<file path="config.mk">
export PLATFORM = asap7
export DESIGN_NAME = tff_updown_counter
export DESIGN_NICKNAME = d
export VERILOG_FILES = /design/src/rtl/cnt_pkg.sv /design/src/rtl/tff_cell.sv /design/src/rtl/tff_updown_counter.sv
export SDC_FILE = /design/constraint.sdc
export NUM_CORES = 1
export LEC_CHECK = 0
export ABC_AREA = 1
export ABC_CLOCK_PERIOD_IN_PS = 140
export BUFFER_PORTS_ARGS = -buffer_cell BUFx4_ASAP7_75t_R
export CORE_MARGIN = 1.5
export CORE_UTILIZATION = 35
export CORNER = BC
export CTS_CLUSTER_DIAMETER = 15
export DETAILED_ROUTE_END_ITERATION = 8
export PLACE_DENSITY = 0.7
export SLEW_MARGIN = 20
export SYNTH_ARGS = -nofsm -noshare
export SYNTH_HDL_FRONTEND = slang
export SYNTH_SLANG_ARGS = --single-unit
</file>
<file path="constraint.sdc">
# times in ps, capacitances in fF
create_clock -name clk -period 140 [get_ports clk]
set_input_delay 21 -clock clk [delete_from_list [all_inputs] [get_ports clk]]
set_output_delay 21 -clock clk [all_outputs]
set_load 0.5 [all_outputs]
</file>
<file path="src/rtl/cnt_pkg.sv">
// Shared constants and types for the toggle-cell up/down counter.
// Latency: n/a (declarations only).
// Backpressure: n/a.
package cnt_pkg;

    localparam int CNT_WIDTH_DEF = 4;
    localparam int CNT_MOD_DEF   = 10;

    typedef enum logic {
        DIR_DOWN = 1'b0,
        DIR_UP   = 1'b1
    } dir_e;

endpackage

</file>
<file path="src/rtl/tff_cell.sv">
// Single-bit toggle storage element: q flips on a clk edge when t is high.
// Latency: one clk edge from t to q.
// Backpressure: none; t is sampled on every edge.
module tff_cell (
    input  logic clk,
    input  logic rst,
    input  logic t,
    output logic q
);

    // Toggle on t, async clear on rst.
    always_ff @(posedge clk or posedge rst) begin
        if (rst) begin
            q <= 1'b0;
        end else if (t) begin
            q <= ~q;
        end
    end

endmodule

</file>
<file path="src/rtl/tff_updown_counter.sv">
// Modulo-MOD up/down counter stored in toggle cells, with load, terminal count and wrap pulse.
// Latency: q updates on the clk edge after en/load; tc is combinational; wrap is registered (one edge).
// Backpressure: none; every enabled edge steps. Define CNT_SAT_EN to saturate at the limits instead of wrapping.
module tff_updown_counter
    import cnt_pkg::*;
#(
    parameter int WIDTH = CNT_WIDTH_DEF,
    parameter int MOD   = CNT_MOD_DEF
) (
    input  logic             clk,
    input  logic             rst,
    input  logic             en,
    input  logic             up,
    input  logic             load,
    input  logic [WIDTH-1:0] din,
    output logic [WIDTH-1:0] q,
    output logic             tc,
    output logic             wrap
);

    // Terminal values; the extended modulus lets MOD == 2**WIDTH compare correctly.
    localparam logic [WIDTH-1:0] Q_MAX   = WIDTH'(MOD - 1);
    localparam logic [WIDTH-1:0] Q_ZERO  = '0;
    localparam logic [WIDTH-1:0] Q_ONE   = WIDTH'(1);
    localparam logic [WIDTH:0]   MOD_EXT = (WIDTH + 1)'(MOD);

    dir_e             dir;
    logic             at_max;
    logic             at_zero;
    logic             din_ok;
    logic [WIDTH-1:0] q_nxt;
    logic [WIDTH-1:0] t_vec;
    logic             wrap_nxt;

    assign dir     = dir_e'(up);
    assign at_max  = (q == Q_MAX);
    assign at_zero = (q == Q_ZERO);
    assign din_ok  = ({1'b0, din} < MOD_EXT);

    // Next count: load beats count, out-of-range loads collapse to zero.
    always_comb begin
        q_nxt    = q;
        wrap_nxt = 1'b0;
        if (load) begin
            q_nxt = din_ok ? din : Q_ZERO;
        end else if (en) begin
            if (dir == DIR_UP) begin
                if (at_max) begin
`ifdef CNT_SAT_EN
                    q_nxt    = Q_MAX;
`else
                    q_nxt    = Q_ZERO;
                    wrap_nxt = 1'b1;
`endif
                end else begin
                    q_nxt = q + Q_ONE;
                end
            end else begin
                if (at_zero) begin
`ifdef CNT_SAT_EN
                    q_nxt    = Q_ZERO;
`else
                    q_nxt    = Q_MAX;
                    wrap_nxt = 1'b1;
`endif
                end else begin
                    q_nxt = q - Q_ONE;
                end
            end
        end
    end

    // Toggle vector: each bit flips exactly where the next count differs.
    assign t_vec = q ^ q_nxt;

    genvar gi;
    generate
        for (gi = 0; gi < WIDTH; gi++) begin : g_bit
            tff_cell u_cell (
                .clk (clk),
                .rst (rst),
                .t   (t_vec[gi]),
                .q   (q[gi])
            );
        end
    endgenerate

    // Terminal count: gated off during reset and load edges.
    always_comb begin
        tc = en & ~load & ~rst & (((dir == DIR_UP) & at_max) | ((dir == DIR_DOWN) & at_zero));
    end

`ifdef CNT_SAT_EN
    // Saturating build never wraps.
    assign wrap = 1'b0;
    logic unused_wrap;
    assign unused_wrap = wrap_nxt;
`else
    // One-edge wrap pulse, re-armed every edge so back-to-back wraps stay high.
    always_ff @(posedge clk or posedge rst) begin
        if (rst) begin
            wrap <= 1'b0;
        end else begin
            wrap <= wrap_nxt;
        end
    end
`endif

endmodule
</file>
# Word level (Yosys, flattened, before mapping)

Cells that the tools add are included.

Output and inout port bits: 6
Bits in registers: 5
Input port bits: 9
Word-level logic and storage cells: 35

Bitwise gates (word level): 14
Reduce and logical (&&, ||, !) cells: 1
Equal/unequal tests: 1
Add/subtract/negate cells: 2
Multiplexer cells: 11
Order comparisons: 1

Operators with widths:

| kind                  | number |
|---|---|
| $mux W4               | 6 |
| $not A1 Y1            | 7 |
| $and A1 B1 Y1         | 5 |
| $mux W1               | 5 |
| $add A4 B1 Y4 const B | 1 |
| $eq A4 B4 Y1 const B  | 1 |
| $logic_not A4 Y1      | 1 |
| $lt A4 B4 Y1 const B  | 1 |
| $sub A4 B1 Y4 const B | 1 |
| $xor A4 B4 Y4         | 1 |
| $or A1 B1 Y1          | 1 |

# Longest topological paths before layout

Gate-level depths: netlist of run 1.

Depth in word-level cells: 6
Gate-level depth with buffers: 8
Gate-level depth less buffers: 7

# Hierarchy

A second synthesis of run 1 with hierarchy kept.

Cells, all modules: 98
Area total of the unflattened synthesis: 10.498 µm²

By module, submodules not included:

| module             | area an instance (µm²) | times used | cells each | sequential area each (µm²) |
|---|---|---|---|---|
| tff_updown_counter | 7.757                  | 1          | 78         | 0.379 |
| tff_cell           | 0.685                  | 4          | 5          | 0.379 |

# Worst setup path after synthesis of run 1

No wires, ideal clock.

Path kind: register to output
Start point: register g_bit[2].u_cell.q
End point: output tc
Arrival: 134.4 ps
Required time: 119.0 ps
Path buffers: 0
Cell stages (with the launch flop): 7
Setup slack: -15.4 ps
Path through: DFFASRHQNx1 INVx2 NOR2x2 AOI21x1 INVx2 AND3x4 AND2x4

Cells in the longest elaborated chain, start to end: 4
Elaborated cells on any way between the ends: 6
Classes of those cells: 1 x eq/ne; 4 x bitwise; 1 x reduce/logical

Ends and longest elaborated chain:

| item                                                    | line                                               | RTL |
|---|---|---|
| start: declaration                                      | tff_cell.sv:8                                      | `output logic q` |
| start signal: assignment                                | tff_cell.sv:16                                     | `q <= ~q;` |
| $eq A4 B4 Y1 / $logic_not A4 Y1 (equally long branches) | tff_updown_counter.sv:36, tff_updown_counter.sv:37 |  |
| $and A1 B1 Y1                                           | tff_updown_counter.sv:90                           | `tc = en & ~load & ~rst & (((dir == DIR_UP) & at_max) \| ((dir == DIR_DOWN) & at_zero));` |
| $or A1 B1 Y1 *                                          | tff_updown_counter.sv:90                           |  |
| $and A1 B1 Y1 *                                         | tff_updown_counter.sv:90                           |  |
| end: declaration                                        | tff_updown_counter.sv:17                           | `output logic tc,` |

Mark *: on every way between the ends. The rest lies on a longest branch, timed or not.

# Worst setup path in the final report of run 1

Start point: register g_bit[0].u_cell.q
End point: output tc

Cells in the longest elaborated chain, start to end: 4
Elaborated cells on any way between the ends: 6
Classes of those cells: 1 x eq/ne; 4 x bitwise; 1 x reduce/logical

Ends and longest elaborated chain:

| item                                                    | line |
|---|---|
| start: declaration                                      | tff_cell.sv:8 |
| start signal: assignment                                | tff_cell.sv:16 |
| $eq A4 B4 Y1 / $logic_not A4 Y1 (equally long branches) | tff_updown_counter.sv:36, tff_updown_counter.sv:37 |
| $and A1 B1 Y1                                           | tff_updown_counter.sv:90 |
| $or A1 B1 Y1 *                                          | tff_updown_counter.sv:90 |
| $and A1 B1 Y1 *                                         | tff_updown_counter.sv:90 |

Marked as above.

==> out/metrics.cfg, run 1 <==
[floorplanning]
rows = 17
fp.coreArea_um2 = 21.8
dieArea_um2 = 60.8
initial_core_util_pct = 36.9
fp.dieW_um = 7.80
fp.dieH_um = 7.80
io_pins = 15

[logic_synthesis]
synth_ff_type = DFFASRHQNx1
syn_area_per_cell_um2 = 0.122
syn_inst = 66
synthesis.area_um2 = 8.05
yosys.cell_count.top_type = INVx1
synth_top_area_share_pct = 23.6
ys_seq_area_share_pct = 23.6
synth_cell_types = 23
synth.cells.most_frequent = 8 x INVx1, 7 x OAI21x1, 6 x AOI21x1, 6 x BUFx2, 6 x NAND2x1
yosysTopAreaCell = DFFASRHQNx1
synth.area.top_cells = DFFASRHQNx1 24%, OAI21x1 10%, AOI21x1 8.7%
ys.warnings.count = 1
ys_async_sr_fraction_pct = 100
ys_ff_latch = 5

[placed_design]
io_buffers = 14
gp_congestion = 0.484
post_dp_cell_area_um2 = 11.6
dp_cells = 129
pre_cts_slack_ps = -31.0
dp_hpwl_um = 144

[global_routing]
grt_max_degree = 8
m3_usage_pct = 8.91
track_usage_pct = 4.06
grt_pass1_wl_um = 303
grt_pass1_vias = 695
m4_usage_pct = 1.87
m2_usage_pct = 7.22
grt.busiest_layer = M3
overflow = 0

[sta]
slew_headroom_pct = 87.9
layout_min_cycle_time_ps = 194
finalMaxSlewViolations = 0
skew_ps = 1.78
setup_ws_ps = -53.6
final_hold_viol_count = 0
setup_tns_ps = -163
timing.final.crit_share_pct = 138
tightest_slew_ps = 38.8
setup_viol_count_final = 5
max_freq_ghz = 5.16
rsz0062_at_grt = true

[setup_path]
critPathKind = flip-flop to output port
max_stage_delay_ps = 53
worstSetupStartpointType = flip-flop
path_buf_inv = 3
endpoint_kind = output port
crit_fanout = 3
critPathSlowestCell = DFFASRHQNx1
cpLargestDelayFamily = flip-flops
cp_cell_sequence = BUFx6f, INVx4, NAND2x2, OAI21x1, AND3x4, AND2x4, BUFx6f
cp_data_arrival_time_ps = 173
crit_top_cell = BUFx6f
required_ps = 119

[power_and_ir_drop]
ir_drop_mv = 7.57
power_leakage_nw = 8.03
powerDensity_nw_per_um2 = 26000

[flow_run]
timing.max_cap.violations = 0

[detailed_routing]
antenna_left = 0
drt_iter0_markers = 6
drt-total-wl_um = 183
dr_total_vias = 641
wire_per_inst_um = 1.32
via_per_inst = 4.61
first_pass_iters = 2
drc_errors = 0

[status]
violations = negative setup slack
outcome = finished, violations left

[clock_network]
path_clk_slew_ps = 10
cts.sinks = 5
cts_tree = done
htreeDepth = 1
cts_made_buffers = 3
cts_max_path_buffers = 2
insertion_delay_ps = 27
cts-root-buf = BUFx2

[layout]
final_util_pct = 61.2
fin_nets = 115
final_cell_count_no_fill = 139
final_area_um2 = 13.4
syn_to_final_growth_pct = 65.9
drive_gt1_share_pct = 61.9
antenna_cells = 0

[hold_path]
hp-class = input port to asynchronous set/reset pin

-- repair_timing --
action / 4_1_cts / 5_1_grt
setup endpoints to repair: 7 / 8
hold buffers: 0 / 0
setup buffers: 6 / 3
pin swaps: 10 / 9
gates resized for setup: 17 / 9
-- state kept, by name (all words and copies together) (netlist names) --
signal          cells
g_bit.u_cell.q      4
wrap                1
-- power by group --
| part | internal, W | total [W] | switching, W |
|---|---|---|---|
| sequential | 0.0000486 | 0.0000554 | 0.00000676 |
| combinational | 0.000105 | 0.000191 | 0.0000860 |
| clock | 0.0000761 | 0.000101 | 0.0000249 |
-- kinds of logic after synthesis --
logic type	count (synthesis)	synth area share, %
compound gates	19	28.4
xor+xnor	2	3.99
buf+inv	20	16.5
flops	5	23.6
other cells	1	0.543
simple gates	19	27.0
-- worst register-to-register path, stage by stage, from the launching register on --
cell	delay, ps
DFFASRHQNx1	53
BUFx6f	20
BUFx3	13
BUFx6f	12
NOR2x2	11
NAND2x2	11
AND2x4	15
OAI21x1	9
NAND2x1	9
AOI21x1	9
-- layer usage --
metal | vias up | wire [µm] | share of wire, %
M7 | - | 0 | 0
M4 | 9 | 14 | 7.7
M3 | 26 | 101 | 55
M1 | 274 | - | -
M5 | 0 | 6 | 3.3
M6 | 0 | 0 | 0
M2 | 332 | 61 | 33
-- worst paths after layout --
check / from / end / slack, ps / cells after the start
max in group asynchronous: rst / g_bit[2].u_cell.q / 125 / 2
min in group clk: din[0] / g_bit[0].u_cell.q / 11 / 3
worst max register to register: g_bit[0].u_cell.q / g_bit[3].u_cell.q / -36 / 9
worst min register to register: g_bit[3].u_cell.q / wrap / 75 / 4
worst max-delay path: g_bit[0].u_cell.q / tc / -54 / 7
worst min-delay path: rst / g_bit[3].u_cell.q / 4 / 2
-- per-stage QoR --
stage | hold slack [ps] | power [W]
3_5_place_dp | 35.1 | 0.000212
6_report | 4.39 | 0.000348
3_3_place_gp | 35.3 | 0.000211
4_1_cts | 4.77 | 0.000344
5_1_grt | 4.66 | 0.000360
2_1_floorplan | 18.6 | 0.000159
-- layout by cell type, fill, tap and decap left out, types with 4 or more instances in the layout --
cell and instances:
INVx2 5, NAND2x1 4, BUFx4 10, OAI21x1 7, TIEHIx1 5, INVx1 6
BUFx6f 7, AOI21x1 6, BUFx3 20, DFFASRHQNx1 5
-- area by class of cell --
cell class	instances	area, µm²
inverters	12	0.642
repair buffers	39	4.02
flip-flops and latches	5	1.90
clock buffers	4	0.452
well taps	34	0.991
tie cells	5	0.219
fillers	136	8.46
multi-input cells	40	5.13
No activity file was read; power rests on OpenSTA's default activity.
==> run 2, diff against run 1 <==
--- a/config.mk
+++ b/config.mk
@@ -13,6 +13,7 @@
 export CORNER = BC
 export CTS_CLUSTER_DIAMETER = 15
 export DETAILED_ROUTE_END_ITERATION = 8
+export GPL_TIMING_DRIVEN = 0
 export PLACE_DENSITY = 0.7
 export SLEW_MARGIN = 20
 export SYNTH_ARGS = -nofsm -noshare
==> run 2 against run 1 <==
Compared with the run above:
- the run still ends with negative setup slack unresolved
- power decreased by 19%
- final cell count decreased by 4.3%
- combinational power decreased by 11%
- non-clock buffer count decreased by 6
- routed wire length decreased by 18%
==> out/metrics.cfg, run 2 (synthesized netlist as in run 1, its figures left out) <==
[placed_design]
gp_congestion = 0.466
io_buffers = 12
dp_hpwl_um = 117
post_dp_cell_area_um2 = 10.4

[floorplanning]
fp.dieW_um = 7.80
io_pins = 15
dieArea_um2 = 60.8
initial_core_util_pct = 36.9
fp.coreArea_um2 = 21.8
fp.dieH_um = 7.80
rows = 17

[sta]
skew_ps = 1.11
finalMaxSlewViolations = 0
max_freq_ghz = 5.33
setup_ws_ps = -47.8
rsz0062_at_grt = true
layout_min_cycle_time_ps = 188
final_hold_viol_count = 0
timing.final.crit_share_pct = 134
slew_headroom_pct = 87.9
setup_viol_count_final = 7
tightest_slew_ps = 38.6

[setup_path]
cp-startpoint = g_bit[0].u_cell.q
rrSetupSlack_ps = -27
rr_endpoint = g_bit[3].u_cell.q
required_ps = 119
reg2reg_from = g_bit[0].u_cell.q
critPathKind = flip-flop to output port
crit_fanout = 4
endpoint_kind = output port
worstSetupStartpointType = flip-flop
reg2reg_depth = 9
cp_data_arrival_time_ps = 167

[detailed_routing]
drt-total-wl_um = 150
dr_total_vias = 621
drt_iter0_markers = 2
wire_per_inst_um = 1.13
first_pass_iters = 2
drc_errors = 0
antenna_left = 0
wl_m3_um = 77
wl_m2_um = 49
via_per_inst = 4.67
m4_length_um = 15

[layout]
largest_reg_flops = 4
reg_top3 = g_bit.u_cell.q x4, wrap x1
final_area_um2 = 12.2
syn_to_final_growth_pct = 52.2
largest-register = g_bit.u_cell.q
final_util_pct = 56.1
antenna_cells = 0
drive_gt1_share_pct = 57.6
mostFrequentLayoutCells = 13 x BUFx3, 10 x BUFx4, 9 x BUFx2
fin_nets = 109
final_common_cell = BUFx3

[power_and_ir_drop]
fin_total_pwr_w = 0.000282
power_leakage_nw = 6.94
powerDensity_nw_per_um2 = 23000
ir_drop_mv = 6.47

[clock_network]
cts_made_buffers = 3
cts_hold_buf = 0
cts_max_path_buffers = 2
cts.sinks = 5
cts_tree = done
cts-root-buf = BUFx2
path_clk_slew_ps = 9
htreeDepth = 1
insertion_delay_ps = 26

[global_routing]
track_usage_pct = 3.37
overflow = 0
grt_pass1_vias = 638
grt_pass1_wl_um = 257
grt_max_degree = 9

[hold_path]
hp-class = input port to asynchronous set/reset pin

[status]
outcome = finished, violations left
violations = negative setup slack

[flow_run]
timing.max_cap.violations = 0

[run 2: worst max path at each step]
stage | end | depth (start not counted)
3_3_place_gp | tc | 7
5_1_grt | tc | 8
3_5_place_dp | tc | 7
2_1_floorplan | tc | 7
6_report | tc | 7
4_1_cts | tc | 8
[run 2: cell type report]
type,count,area (µm²)
Tie cell,5,0.219
Sequential cell,5,1.90
Clock buffer,4,0.292
Timing Repair Buffer,26,2.57
Inverter,12,0.612
Fill cell,119,9.56
Buffer,7,0.656
Multi-Input combinational cell,40,5.02
Tap cell,34,0.991
[run 2: where the power goes]
group,internal (W),switching (W)
logic,0.0000899,0.0000804
clock network,0.0000374,0.0000211
registers,0.0000488,0.00000413
[run 2: repair_timing]
item | 4_1_cts | 5_1_grt
setup buffers | 10 | 5
resized for setup | 9 | 1
pin swaps | 6 | 4
endpoints found under the setup margin | 8 | 7
[run 2: per-stage QoR]
stage / hold WS (ps) / setup slack, ps / setup TNS (ps) / std cells
after floorplan: 18.6 / -13.8 / -22.0 / 70
after global placement: 35.3 / -37.7 / -64.4 / 116
after detailed placement: 35.3 / -37.9 / -67.4 / 116
after CTS: 6.00 / -49.2 / -112 / 129
after global routing: 6.99 / -53.7 / -163 / 133
final: 6.12 / -47.8 / -131 / 133
[run 2: per-layer routing]
metal / global-route usage [%] / vias to the layer above / share of wire, %
M2: 5.47 / 322 / 33
M7: 0 / - / 0
M3: 7.18 / 27 / 51
M1: - / 262 / -
M6: 0 / 0 / 0
M5: 1.76 / 0 / 4.0
M4: 2.08 / 10 / 10
[run 2: critical path, stage by stage (launching register included)]
cell         delay [ps]
DFFASRHQNx1          42
BUFx6f               18
INVx3                 7
NAND2x1              10
OAI21x1              15
AND3x4               23
AND2x4               14
BUFx6f               10
==> run 3, diff against run 2 <==
--- a/config.mk
+++ b/config.mk
@@ -14,8 +14,10 @@
 export CTS_CLUSTER_DIAMETER = 15
 export DETAILED_ROUTE_END_ITERATION = 8
 export GPL_TIMING_DRIVEN = 0
-export PLACE_DENSITY = 0.7
+export PLACE_DENSITY = 0.69
 export SLEW_MARGIN = 20
 export SYNTH_ARGS = -nofsm -noshare
 export SYNTH_HDL_FRONTEND = slang
+export SYNTH_HIERARCHICAL = 1
+export SYNTH_MINIMUM_KEEP_SIZE = 0
 export SYNTH_SLANG_ARGS = --single-unit
==> run 3 against run 2 <==
Compared with the run above:
- register-to-register slack got worse by 34 ps
- power rose to 3.1 times the previous value
- final area rose by 20%
- the flow still finishes with violations (negative setup slack)
- final cell count rose by 26%
- routed wire length rose by 29%
- highest routed layer unchanged
- sequential cell count did not move
- via count rose by 28%
==> out/metrics.cfg, run 3 <==
[status]
outcome = finished, violations left
violations = negative setup slack

[setup_path]
path_buf_inv = 4
rrSetupSlack_ps = -61
cpLargestDelayFamily = buffers and inverters
worstSetupStartpointType = flip-flop
required_ps = 119
cp_data_arrival_time_ps = 187
max_stage_delay_ps = 47
crit_fanout = 3
crit_end = tc
cp-startpoint = g_bit[3].u_cell/q
reg2reg_depth = 10
cp_cell_sequence = INVx1, BUFx6f, AND2x4, AOI21x1, INVx1, AND3x2, AND2x2, BUFx6f
critPathKind = flip-flop to output port
critPathSlowestCell = DFFASRHQNx1
worst-path-stages = 8
reg2reg_from = g_bit[3].u_cell/q
rr_endpoint = g_bit[1].u_cell/q
endpoint_kind = output port

[global_routing]
grt_pass1_wl_um = 345
grt_max_degree = 9
overflow = 0
track_usage_pct = 3.67
grt_pass1_vias = 810

[detailed_routing]
antenna_left = 0
drt_iter0_markers = 5
first_pass_iters = 2
wire_per_inst_um = 1.16
wl_m2_um = 74
wl_m3_um = 94
m4_length_um = 21
drt-total-wl_um = 194
dr_total_vias = 797
top_layer = M5
drc_errors = 0
via_per_inst = 4.77

[logic_synthesis]
synth.cells.most_frequent = 22 x INVx1, 12 x NAND2x1, 8 x AOI21x1, 8 x OAI21x1, 6 x NOR2x1
ys_async_sr_fraction_pct = 100
synth_ff_type = DFFASRHQNx1
ys.warnings.count = 36
syn_nets = 107
synth_top_area_share_pct = 18.1
syn_inst = 98
synthesis.area_um2 = 10.5
ys_seq_area_share_pct = 18.1
yosys.cell_count.top_type = INVx1
syn_area_per_cell_um2 = 0.107
synth_cell_types = 23
ys_ff_latch = 5
synth.area.top_cells = DFFASRHQNx1 18%, NAND2x1 10%, INVx1 9.2%
yosysTopAreaCell = DFFASRHQNx1

[layout]
final_util_pct = 52.4
largest-register = g_bit.u_cell/q
fin_nets = 139
final_common_cell = INVx1
largest_reg_flops = 4
mostFrequentLayoutCells = 20 x INVx1, 13 x BUFx3, 12 x NAND2x1, 12 x BUFx4
antenna_cells = 0
n_fill_cell = 168
reg_top3 = g_bit.u_cell/q x4, wrap x1
syn_to_final_growth_pct = 39.6
drive_gt1_share_pct = 40.3
regArea_um2 = 1.90
multi_input_area_um2 = 6.82

[floorplanning]
fp.dieW_um = 8.48
dieArea_um2 = 71.8
rows = 19
io_pins = 15
fp.dieH_um = 8.48
fp.coreArea_um2 = 28.0
initial_core_util_pct = 37.5

[power_and_ir_drop]
p_sw_share_pct = 44.5
ir_drop_mv = 26.9
power_leakage_nw = 8.52
combPwrFrac_pct = 80.4
switching_power_w = 0.000384
powerDensity_nw_per_um2 = 58900
clkPwrFrac_pct = 6.9
p_int_w = 0.000479
seq_power_share_pct = 12.7

[placed_design]
io_buffers = 13
dp_hpwl_um = 164
gp_congestion = 0.461
pre_cts_slack_ps = -64.4

[sta]
skew_ps = 0.893
setup_viol_count_final = 6
hold_ws_ps = 11.3
timing.final.crit_share_pct = 149
final_hold_viol_count = 0
finalMaxSlewViolations = 0
slew_headroom_pct = 88.9
tightest_slew_ps = 35.4
max_freq_ghz = 4.80
rsz0062_at_grt = true
layout_min_cycle_time_ps = 208
setup_ws_ps = -68.1

[clock_network]
path_clk_slew_ps = 9
cts_max_path_buffers = 2
htreeDepth = 1
cts-root-buf = BUFx2
cts_tree = done
cts_made_buffers = 3
insertion_delay_ps = 26
cts.sinks = 5

[hold_path]
hp-class = input port to asynchronous set/reset pin

[flow_run]
timing.max_cap.violations = 0

==> run 3: cell count changes after synthesis, moves of 3 or more <==
cell | before | now
XNOR2x1 | 0 | 4
AND3x1 | 0 | 3
NAND2x1 | 6 | 12
TIEHIx1 | 1 | 5
INVx1 | 8 | 22
BUFx2 | 6 | 1
==> run 3: worst min-delay path, stage by stage <==
cell,delay [ps]
BUFx2,10
BUFx4,19
INVx1,7
==> run 3: layer usage <==
metal	up-vias	global-route usage [%]
M1	336	-
M2	428	7.99
M3	30	7.07
M4	3	1.94
M5	0	0.954
M6	0	0
M7	-	0
==> run 3: layout make-up <==
type	instances	share of cell area [%]
Buffer	4	3.48
Clock buffer	4	1.99
Inverter	25	8.36
Multi-Input combinational cell	59	46.6
Sequential cell	5	12.9
Tap cell	38	7.56
Tie cell	5	1.49
Timing Repair Buffer	27	17.6
==> run 3: cells by family after synthesis <==
logic type | after synthesis | synth area share [%]
other | 5 | 2.08
DFF | 5 | 18.1
AOI/OAI and AO/OA | 20 | 21.3
xor gates and xnor gates | 8 | 12.9
and+or+nand+nor | 31 | 29.7
buffers and inverters | 29 | 16.0
==> run 3: worst min path at each step <==
| stage | slack (ps) | from | cells after the start | end |
|---|---|---|---|---|
| detailed placement | 27 | rst | 2 | g_bit[2].u_cell/q |
| CTS | 11 | rst | 3 | g_bit[1].u_cell/q |
| global placement | 27 | rst | 2 | g_bit[2].u_cell/q |
| finish | 11 | rst | 3 | g_bit[2].u_cell/q |
| floorplan | 7 | rst | 1 | g_bit[0].u_cell/q |
| global route | 11 | rst | 3 | g_bit[1].u_cell/q |
==> run 3: per-stage QoR <==
stage / cells / instance area [µm²] / total power, W / TNS, ps
after floorplan: 98 / 10.5 / 0.000609 / -194
after global placement: 149 / 13.0 / 0.000690 / -258
after detailed placement: 149 / 13.0 / 0.000696 / -264
after CTS: 162 / 14.2 / 0.000828 / -250
after global routing: 167 / 14.7 / 0.000898 / -295
final: 167 / 14.7 / 0.000863 / -260
==> run 3: what timing repair did <==
action | CTS | global route
setup buffers | 8 | 5
hold buffers | 1 | 0
resized for setup | 5 | 1
endpoints found under the setup margin | 7 | 7
endpoints found under the hold margin | 4 | 0
pin swaps | 1 | 3
==> run 3: power by group through the flow <==
stage | Combinational [W] | Sequential (W) | Clock [W]
floorplan | 0.000496 | 0.000114 | 0
global placement | 0.000574 | 0.000116 | 0
detailed placement | 0.000580 | 0.000116 | 0
CTS | 0.000658 | 0.000110 | 0.0000599
global route | 0.000724 | 0.000111 | 0.0000629
finish | 0.000694 | 0.000110 | 0.0000591
